## config.mk

```make
export PLATFORM = asap7
export DESIGN_NAME = micro_sequencer_flat
export DESIGN_NICKNAME = d
export VERILOG_FILES = /design/src/rtl/micro_sequencer_if.sv /design/src/rtl/micro_sequencer.sv /design/src/flat_wrapper.sv
export SDC_FILE = /design/constraint.sdc
export NUM_CORES = 1
export LEC_CHECK = 0
export BUFFER_PORTS_ARGS = -buffer_cell BUFx2_ASAP7_75t_R
export CORE_ASPECT_RATIO = 0.75
export CORE_MARGIN = 3
export CORE_UTILIZATION = 47
export CORNER = TC
export CTS_BUF_LIST = BUFx8_ASAP7_75t_R BUFx16f_ASAP7_75t_R
export DETAILED_ROUTE_END_ITERATION = 8
export PLACE_DENSITY = 0.7
export SLEW_MARGIN = 20
export SYNTH_ARGS = -nofsm -noshare
export SYNTH_HDL_FRONTEND = slang
export SYNTH_SLANG_ARGS = --single-unit
```

## constraint.sdc

```tcl
# times in ps, capacitances in fF
create_clock -name clk -period 310 [get_ports clk]
set_input_delay 15.5 -clock clk [delete_from_list [all_inputs] [get_ports clk]]
set_output_delay 15.5 -clock clk [all_outputs]
set_load 2 [all_outputs]
```

## src/rtl/micro_sequencer_if.sv

```systemverilog
// ---------------------------------------------------------------------------
// micro_sequencer_if
//   Host-side bus of the micro-sequencer: table programming, run handshake,
//   and the register-bank / ALU control it drives while stepping a program.
//
//   master : host / test logic (drives programming and start, observes run)
//   slave  : micro_sequencer
//
//   prog_we/prog_addr/prog_data  table write port (ignored while busy)
//   start/len                    run request and instruction count
//   busy/done                    run status (done is a one-cycle pulse)
//   pc/step_count                current entry index / instructions executed
//   alu_op/rd_addr/rs1_addr/rs2_addr/reg_we   per-instruction control
// ---------------------------------------------------------------------------
interface micro_sequencer_if #(
  parameter int OP_W   = 4,
  parameter int REG_AW = 4,
  parameter int DEPTH  = 8
);
  localparam int PC_W = $clog2(DEPTH);
  localparam int UI_W = OP_W + 3 * REG_AW;

  logic              prog_we;
  logic [PC_W-1:0]   prog_addr;
  logic [UI_W-1:0]   prog_data;
  logic              start;
  logic [PC_W:0]     len;

  logic              busy;
  logic              done;
  logic [PC_W-1:0]   pc;
  logic [OP_W-1:0]   alu_op;
  logic [REG_AW-1:0] rd_addr;
  logic [REG_AW-1:0] rs1_addr;
  logic [REG_AW-1:0] rs2_addr;
  logic              reg_we;
  logic [PC_W:0]     step_count;

  modport master (
    output prog_we, prog_addr, prog_data, start, len,
    input  busy, done, pc, alu_op, rd_addr, rs1_addr, rs2_addr, reg_we, step_count
  );

  modport slave (
    input  prog_we, prog_addr, prog_data, start, len,
    output busy, done, pc, alu_op, rd_addr, rs1_addr, rs2_addr, reg_we, step_count
  );
endinterface

```

## src/rtl/micro_sequencer.sv

```systemverilog
// ---------------------------------------------------------------------------
// micro_sequencer
//   Steps through a writable table of micro-instructions {op, rd, rs1, rs2}
//   (MSB first). Each entry takes a FETCH cycle (load instruction register)
//   and an EXEC cycle (drive register addresses, ALU opcode and reg_we).
//   A run is started from IDLE with a length (clamped to DEPTH); an entry
//   whose op equals HALT_OP ends the run at FETCH without any write.
//
//   clk  : rising-edge clock
//   rst  : synchronous, active-high reset (clears FSM, counters and table)
//   bus  : micro_sequencer_if.slave -- programming port, start/busy/done
//          handshake, and register-bank / ALU control outputs
// ---------------------------------------------------------------------------
module micro_sequencer #(
  parameter int              OP_W    = 4,
  parameter int              REG_AW  = 4,
  parameter int              DEPTH   = 8,
  parameter logic [OP_W-1:0] HALT_OP = '1
) (
  input  logic                clk,
  input  logic                rst,
  micro_sequencer_if.slave    bus
);
  localparam int PC_W = $clog2(DEPTH);
  localparam int UI_W = OP_W + 3 * REG_AW;
  localparam logic [PC_W:0] DEPTH_L = (PC_W + 1)'(DEPTH);

  typedef enum logic [1:0] {
    S_IDLE,
    S_FETCH,
    S_EXEC,
    S_DONE
  } state_e;

  state_e            state_q, state_d;
  logic [PC_W-1:0]   pc_q, pc_d;
  logic [PC_W:0]     step_q, step_d;
  logic [PC_W:0]     len_q, len_d;
  logic [UI_W-1:0]   ir_q, ir_d;
  logic [UI_W-1:0]   table_q [DEPTH];

  logic [PC_W:0]     len_clamped;
  logic [UI_W-1:0]   fetch_word;
  logic [OP_W-1:0]   fetch_op;
  logic [OP_W-1:0]   ir_op;
  logic [PC_W:0]     step_inc;
  logic              busy_w;

  assign len_clamped = (bus.len > DEPTH_L) ? DEPTH_L : bus.len;
  assign fetch_word  = table_q[pc_q];
  assign fetch_op    = fetch_word[UI_W-1 -: OP_W];
  assign ir_op       = ir_q[UI_W-1 -: OP_W];
  assign step_inc    = step_q + 1'b1;
  assign busy_w      = (state_q == S_FETCH) || (state_q == S_EXEC);

  // -------------------------------------------------------------------------
  // State register
  // -------------------------------------------------------------------------
  // NOTE: all sequential state uses non-blocking assignments so every register
  // samples the pre-edge values of the others.
  always_ff @(posedge clk) begin
    if (rst) begin
      state_q <= S_IDLE;
      pc_q    <= '0;
      step_q  <= '0;
      len_q   <= '0;
      ir_q    <= '0;
    end else begin
      state_q <= state_d;
      pc_q    <= pc_d;
      step_q  <= step_d;
      len_q   <= len_d;
      ir_q    <= ir_d;
    end
  end

  // Micro-instruction table. Writes are only accepted outside a run so the
  // program cannot change under the sequencer's feet.
  // NOTE: reset must clear every entry, so the table is a flop array with a
  // reset loop rather than an inferred RAM.
  always_ff @(posedge clk) begin
    if (rst) begin
      for (int i = 0; i < DEPTH; i++) table_q[i] <= '0;
    end else if (bus.prog_we && !busy_w) begin
      table_q[bus.prog_addr] <= bus.prog_data;
    end
  end

  // -------------------------------------------------------------------------
  // Next-state logic
  // -------------------------------------------------------------------------
  // NOTE: every variable gets its hold value first, so no path through the
  // case can leave one unassigned and infer a latch.
  always_comb begin
    state_d = state_q;
    pc_d    = pc_q;
    step_d  = step_q;
    len_d   = len_q;
    ir_d    = ir_q;
    unique case (state_q)
      S_IDLE: begin
        if (bus.start) begin
          step_d = '0;
          len_d  = len_clamped;
          if (len_clamped != '0) begin
            pc_d    = '0;
            state_d = S_FETCH;
          end else begin
            state_d = S_DONE;
          end
        end
      end
      S_FETCH: begin
        ir_d    = fetch_word;
        state_d = (fetch_op == HALT_OP) ? S_DONE : S_EXEC;
      end
      S_EXEC: begin
        step_d = step_inc;
        // len_q <= DEPTH, so pc only advances while another entry exists
        // and never wraps past DEPTH-1.
        if (step_inc == len_q) begin
          state_d = S_DONE;
        end else begin
          pc_d    = pc_q + 1'b1;
          state_d = S_FETCH;
        end
      end
      S_DONE:  state_d = S_IDLE;
      default: state_d = S_IDLE;
    endcase
  end

  // -------------------------------------------------------------------------
  // Output logic
  // -------------------------------------------------------------------------
  always_comb begin
    bus.busy       = busy_w;
    bus.done       = (state_q == S_DONE);
    bus.pc         = pc_q;
    bus.step_count = step_q;
    bus.alu_op     = '0;
    bus.rd_addr    = '0;
    bus.rs1_addr   = '0;
    bus.rs2_addr   = '0;
    bus.reg_we     = 1'b0;
    if (state_q == S_EXEC) begin
      bus.alu_op   = ir_op;
      bus.rd_addr  = ir_q[3*REG_AW-1 -: REG_AW];
      bus.rs1_addr = ir_q[2*REG_AW-1 -: REG_AW];
      bus.rs2_addr = ir_q[REG_AW-1:0];
      // Gated by rst so a reset edge never doubles as a register-bank write.
      bus.reg_we   = !rst && (ir_op != HALT_OP);
    end
  end
endmodule

```

## src/flat_wrapper.sv

```systemverilog
// flat-port wrapper written by rule: the top's interface ports become plain ports
module micro_sequencer_flat 
#(
  parameter int              OP_W    = 4,
  parameter int              REG_AW  = 4,
  parameter int              DEPTH   = 8,
  parameter logic [OP_W-1:0] HALT_OP = '1
)
  (clk, rst, bus_prog_we, bus_prog_addr, bus_prog_data, bus_start, bus_len, bus_busy, bus_done, bus_pc, bus_alu_op, bus_rd_addr, bus_rs1_addr, bus_rs2_addr, bus_reg_we, bus_step_count);
  micro_sequencer_if #(.OP_W(OP_W), .REG_AW(REG_AW), .DEPTH(DEPTH)) bus_i ();
  input  logic clk;
  input  logic rst;
  input wire logic [$bits(bus_i.prog_we)-1:0] bus_prog_we;
  input wire logic [$bits(bus_i.prog_addr)-1:0] bus_prog_addr;
  input wire logic [$bits(bus_i.prog_data)-1:0] bus_prog_data;
  input wire logic [$bits(bus_i.start)-1:0] bus_start;
  input wire logic [$bits(bus_i.len)-1:0] bus_len;
  output wire logic [$bits(bus_i.busy)-1:0] bus_busy;
  output wire logic [$bits(bus_i.done)-1:0] bus_done;
  output wire logic [$bits(bus_i.pc)-1:0] bus_pc;
  output wire logic [$bits(bus_i.alu_op)-1:0] bus_alu_op;
  output wire logic [$bits(bus_i.rd_addr)-1:0] bus_rd_addr;
  output wire logic [$bits(bus_i.rs1_addr)-1:0] bus_rs1_addr;
  output wire logic [$bits(bus_i.rs2_addr)-1:0] bus_rs2_addr;
  output wire logic [$bits(bus_i.reg_we)-1:0] bus_reg_we;
  output wire logic [$bits(bus_i.step_count)-1:0] bus_step_count;
  assign bus_i.prog_we = bus_prog_we;
  assign bus_i.prog_addr = bus_prog_addr;
  assign bus_i.prog_data = bus_prog_data;
  assign bus_i.start = bus_start;
  assign bus_i.len = bus_len;
  assign bus_busy = bus_i.busy;
  assign bus_done = bus_i.done;
  assign bus_pc = bus_i.pc;
  assign bus_alu_op = bus_i.alu_op;
  assign bus_rd_addr = bus_i.rd_addr;
  assign bus_rs1_addr = bus_i.rs1_addr;
  assign bus_rs2_addr = bus_i.rs2_addr;
  assign bus_reg_we = bus_i.reg_we;
  assign bus_step_count = bus_i.step_count;
  micro_sequencer #(.OP_W(OP_W), .REG_AW(REG_AW), .DEPTH(DEPTH), .HALT_OP(HALT_OP)) u_core (.clk(clk), .rst(rst), .bus(bus_i));
endmodule
```

* After elaboration in Yosys (flattened, before gate mapping) *
Memory sizes are Yosys's and may differ from the RTL's. A register that Yosys moved wholly into a read port is not among the register bits.
Cells that the tools add are included.

word-level totals
  flip-flop bits (word level) = 29
  RAM bits = 128
  input bits = 27
  output and inout port bits = 26
  word-level logic and storage cells = 57
  memories kept = 1

memories
  memory          words  width  read ports  clocked after memory_dff  write ports  RTL line               text
  u_core.table_q  8      16     1           1                         8            micro_sequencer.sv:40  logic [UI_W-1:0] table_q [DEPTH];

operators by class
  add/sub/neg operators = 2
  magnitude comparators = 1
  equal/unequal tests = 9
  multiplexer cells = 27
  reductions and logical operators = 12

operators by type and width
  kind                                                  number
  2-to-1 mux 4 bit                                      6
  2-to-1 mux 3 bit                                      6
  2-to-1 mux 16 bit                                     1
  OR reduction 16 bit                                   1
  2-to-1 mux 1 bit                                      8
  case mux 2 bit (4 select lines)                       1
  case mux 4 bit (2 select lines)                       1
  2-to-1 mux 2 bit                                      3
  case mux 3 bit (2 select lines)                       1
  adder 4 x 1 -> 4 bit, second input constant           1
  equality test 2 bit, second input constant            2
  equality test 4 bit                                   1
  equality test 4 bit, second input constant            1
  greater-than comparator 4 bit, second input constant  1
  != test 2 bit, second input constant                  2
  != test 4 bit, second input constant                  1
  AND reduction 2 bit                                   2
  AND reduction 4 bit                                   1
  nonzero test 4 bit                                    1
  adder 3 x 1 -> 3 bit, second input constant           1
  equality test 2 x 1 -> 1 bit, second input constant   1
  logical AND 1 bit                                     2
  zero test 1 bit                                       2
  zero test 2 bit                                       1
  3 further kinds                                       3

* Logic depth before layout (Yosys ltp) *
  depth after elaboration = 9
  mapped depth = 9
  gate-level depth less buffers = 6

* Least setup slack after synthesis *
Ideal clock, no wire load.

  kind = reg2reg
  start = reg u_core.state_q[0]
  end = mem u_core.table_q[0][12] (netlist name)
  library setup time = 17.8 ps
  data arrival time = 271.2 ps
  data required time = 292.2 ps
  path slack = 21.0 ps
  cell stages (with the launch flop) = 9
  path buffers = 2
  period minus slack after synthesis = 289.0 ps
  cell sequence = DFFHQNx1 XNOR2x1 INVx2 OR4x1 OR3x1 BUFx6f BUFx6f OAI21x1 OA21x2

RTL lines
  element                 RTL line               text
  from (decl)             micro_sequencer.sv:35  state_e state_q, state_d;
  from (signal assigned)  micro_sequencer.sv:69  state_q <= state_d;
  to (decl)               micro_sequencer.sv:40

==> results.ini <==
[synthesis]
yosys_warnings = 1
ys_ff_latch = 160
netlist_top_cells_area = DFFHQNx1 40%, OA21x2 9.3%, OA211x2 8.0%, OAI21x1 6.9%, NAND2x1 5.5%
ys_types = 30
synthArstFlopShare_pct = 0
syn_nets = 915
ys_seq_area_share_pct = 40.05
synth_commonest_cells = 160 x DFFHQNx1, 106 x OA21x2, 96 x INVx1, 80 x OA211x2, 73 x NAND2x1
yosysTopAreaCellShare_pct = 40.05
syn_area_um2 = 116.5
synthFlopType = DFFHQNx1
avgSynthCellArea_um2 = 0.1312
synth_most_common_cell = DFFHQNx1
synth_cells = 888
synth_largest_area_cell = DFFHQNx1

[die]
die_y_um = 19.64
fp-row-count = 49
dieArea_um2 = 474.8
ioPinCount = 53
core_area_um2 = 240.0
start_util_pct = 48.54
die-width_um = 24.18

[placement]
place.gp.congestion = 0.5669
dp_hpwl_um = 1675
port_buffers = 52
pre_cts_slack_ps = 23.30

[timing]
grt_setup_unrepaired = false
period_share_pct = 96.50
setup_violations = 0
hold_viol_final = 0
timing.fmax_mhz = 3343
tns_ps = 0
slew_headroom_pct = 38.74
final_max_slew_viol_count = 0
timing.final.ws_setup_ps = 10.86
fin_skew_ps = 6.194
tightestPinTransition_ps = 196.0
finalCriticalPeriod_ps = 299.1

[clock_network]
numCtsBuffers = 17
cts_sinks = 160
htree_levels = 4
clock-root-buffer = BUFx8
cts_buffer_depth = 2
clock_latency_ps = 79
path_clk_slew_ps = 13
cts_tree = built
cts_setup_buffers = 0

[power_and_ir_drop]
p_sw_mw = 0.3629
vdd_drop_max_uv = 4862
cellPowerDensity_nw_per_um2 = 11940
clock_power_share_pct = 46.6
combPwrFrac_pct = 10.3
total_power_mw = 1.550
internal_power_mw = 1.187
p_leak_nw = 136.1
p_sw_share_pct = 23.41
seq_power_share_pct = 43.1

[setup_path]
path_class = reg2reg
reg2reg_slack_ps = 11
crit_path_end_kind = register
cp_max_fo = 23
cp_data_required_time_ps = 379
worstRegToRegCells = 6
crit_arrival_ps = 368
r2r_start = u_core.state_q[0]
cp-start-kind = register

[routing]
drtAntennaViolNets = 0
m2_length_um = 1048
wl_m3_um = 1104
via_per_inst = 7.664
routed-wl-m4_um = 236
routed_wl_um = 2436
drt_iter0_markers = 168
vias = 8200
firstDrtPassIters = 4
drc = 0
routedWlPerCell_um = 2.277

[hold_path]
holdPathEnd = u_core.state_q[1]
worstHoldStart = bus_start
whs_path_depth = 4
hp-class = in2reg

[final_layout]
syn2layout_area_growth_pct = 11.41
diodes = 0
layout-drive-gt1-share_pct = 38.27
final_nets = 987

[global_route]
grt-ovfl-total = 0
grt_max_degree = 69
grt_pass1_wl_um = 3734
grt_pass1_vias = 7014
track_usage_pct = 6.144

[run]
max_cap_viol_count = 0

[run_status]
status = complete, no violations

==> through the flow <==
step	utilization, %	hold WS (ps)	std cells	instance area, um2
after floorplan	-	23.70	888	116.5
after global placement	49.82	54.50	998	119.6
after CTS	54.08	0.4305	1070	129.8
after global routing	54.08	0.7034	1070	129.8
final	54.08	4.278	1070	129.8
after detailed placement	49.82	54.55	998	119.6
==> worst max-delay path by stage <==
stage                                 start                    end  slack, ps  cells after the start
final                     u_core.state_q[0]               register         11                      6
after detailed placement  u_core.state_q[0]               register         23                      6
after CTS                 u_core.state_q[1]         bus_rd_addr[0]         14                      5
after global routing      u_core.state_q[1]         bus_rd_addr[1]          3                      5
after global placement    u_core.state_q[0]               register         26                      6
after floorplan           u_core.state_q[0]  u_core.table_q[0][12]         21                      8
==> flip-flops by register name, indices dropped and copies added (netlist names), named ones only <==
register	cells
u_core.state_q	2
u_core.bus.pc	3
u_core.ir_q	16
u_core.len_q	4
u_core.bus.step_count	4
u_core.table_q	128
==> what timing repair did <==
item	CTS	global route
gates resized for setup	1	0
setup endpoints to repair	5	0
hold buffers	41	0
endpoints found under the hold margin	134	0
==> layout make-up <==
| class | count | area (um2) |
|---|---|---|
| fillers | 1229 | 110.2 |
| multi-input cells | 548 | 57.56 |
| flip-flops and latches | 160 | 46.69 |
| repair buffers | 136 | 11.21 |
| clock buffers | 22 | 6.619 |
| inverters | 97 | 4.287 |
| well taps | 98 | 2.858 |
| clock inverters | 9 | 0.5832 |
==> worst max-delay path: stages (launching register included) <==
cell	delay [ps]
DFFHQNx1	61
BUFx6f	32
INVx1	19
OR5x1	47
AO221x1	52
AND2x2	36
AO32x1	33
==> routing by layer <==
| layer | up-vias | share of wire, % | GRT usage [%] |
|---|---|---|---|
| M7 | - | 0 | 0 |
| M6 | 0 | 0 | 0 |
| M5 | 0 | 1.9 | 1.104 |
| M4 | 47 | 9.7 | 2.275 |
| M3 | 410 | 45 | 11.20 |
| M2 | 4527 | 43 | 15.28 |
| M1 | 3216 | - | - |
==> layout by cell type (no fill, tap or decap) <==
cell type    n
XNOR2x1      1
OA21x2     106
BUFx6f      11
BUFx4        1
OA211x2     80
INVx3        3
AO221x1      1
BUFx8        3
BUFx16f     19
BUFx3       32
AND3x1      24
OR5x1        3
BUFx2       92
AO32x1      18
NOR3x1      30
AND4x1       5
AOI22x1      1
XOR2x2       2
DFFHQNx1   159
NAND3x1      2
INVx5        1
NOR2x1      10
NAND2x1     73
OAI21x1     69
AOI21x1      2
OR3x1       39
AND2x2      11
XNOR2x2      3
INVx1       96
OR4x1        2
OAI22x1      1
INVx2        6
OR2x2        1
DFFHQNx3     1
AO21x1      64
==> kinds of logic (layout without fill, tap and decap cells) <==
kind of cell	count (synthesis)	after routing	synth area share [%]
AO/OA/AOI/OAI	342	342	31.39
AND/OR/NAND/NOR	200	200	17.18
buffers and inverters	180	264	10.55
flip-flops	160	160	40.05
XOR/XNOR	6	6	0.8384
==> power groups by stage <==
stage	registers, mW	logic (mW)	clock network [mW]
after CTS	0.668	0.160	0.727
after global routing	0.668	0.167	0.749
after global placement	0.684	0.149	0
after floorplan	0.683	0.124	0
after detailed placement	0.684	0.150	0
final	0.667	0.160	0.723
Power figures use the tool's default switching activity.
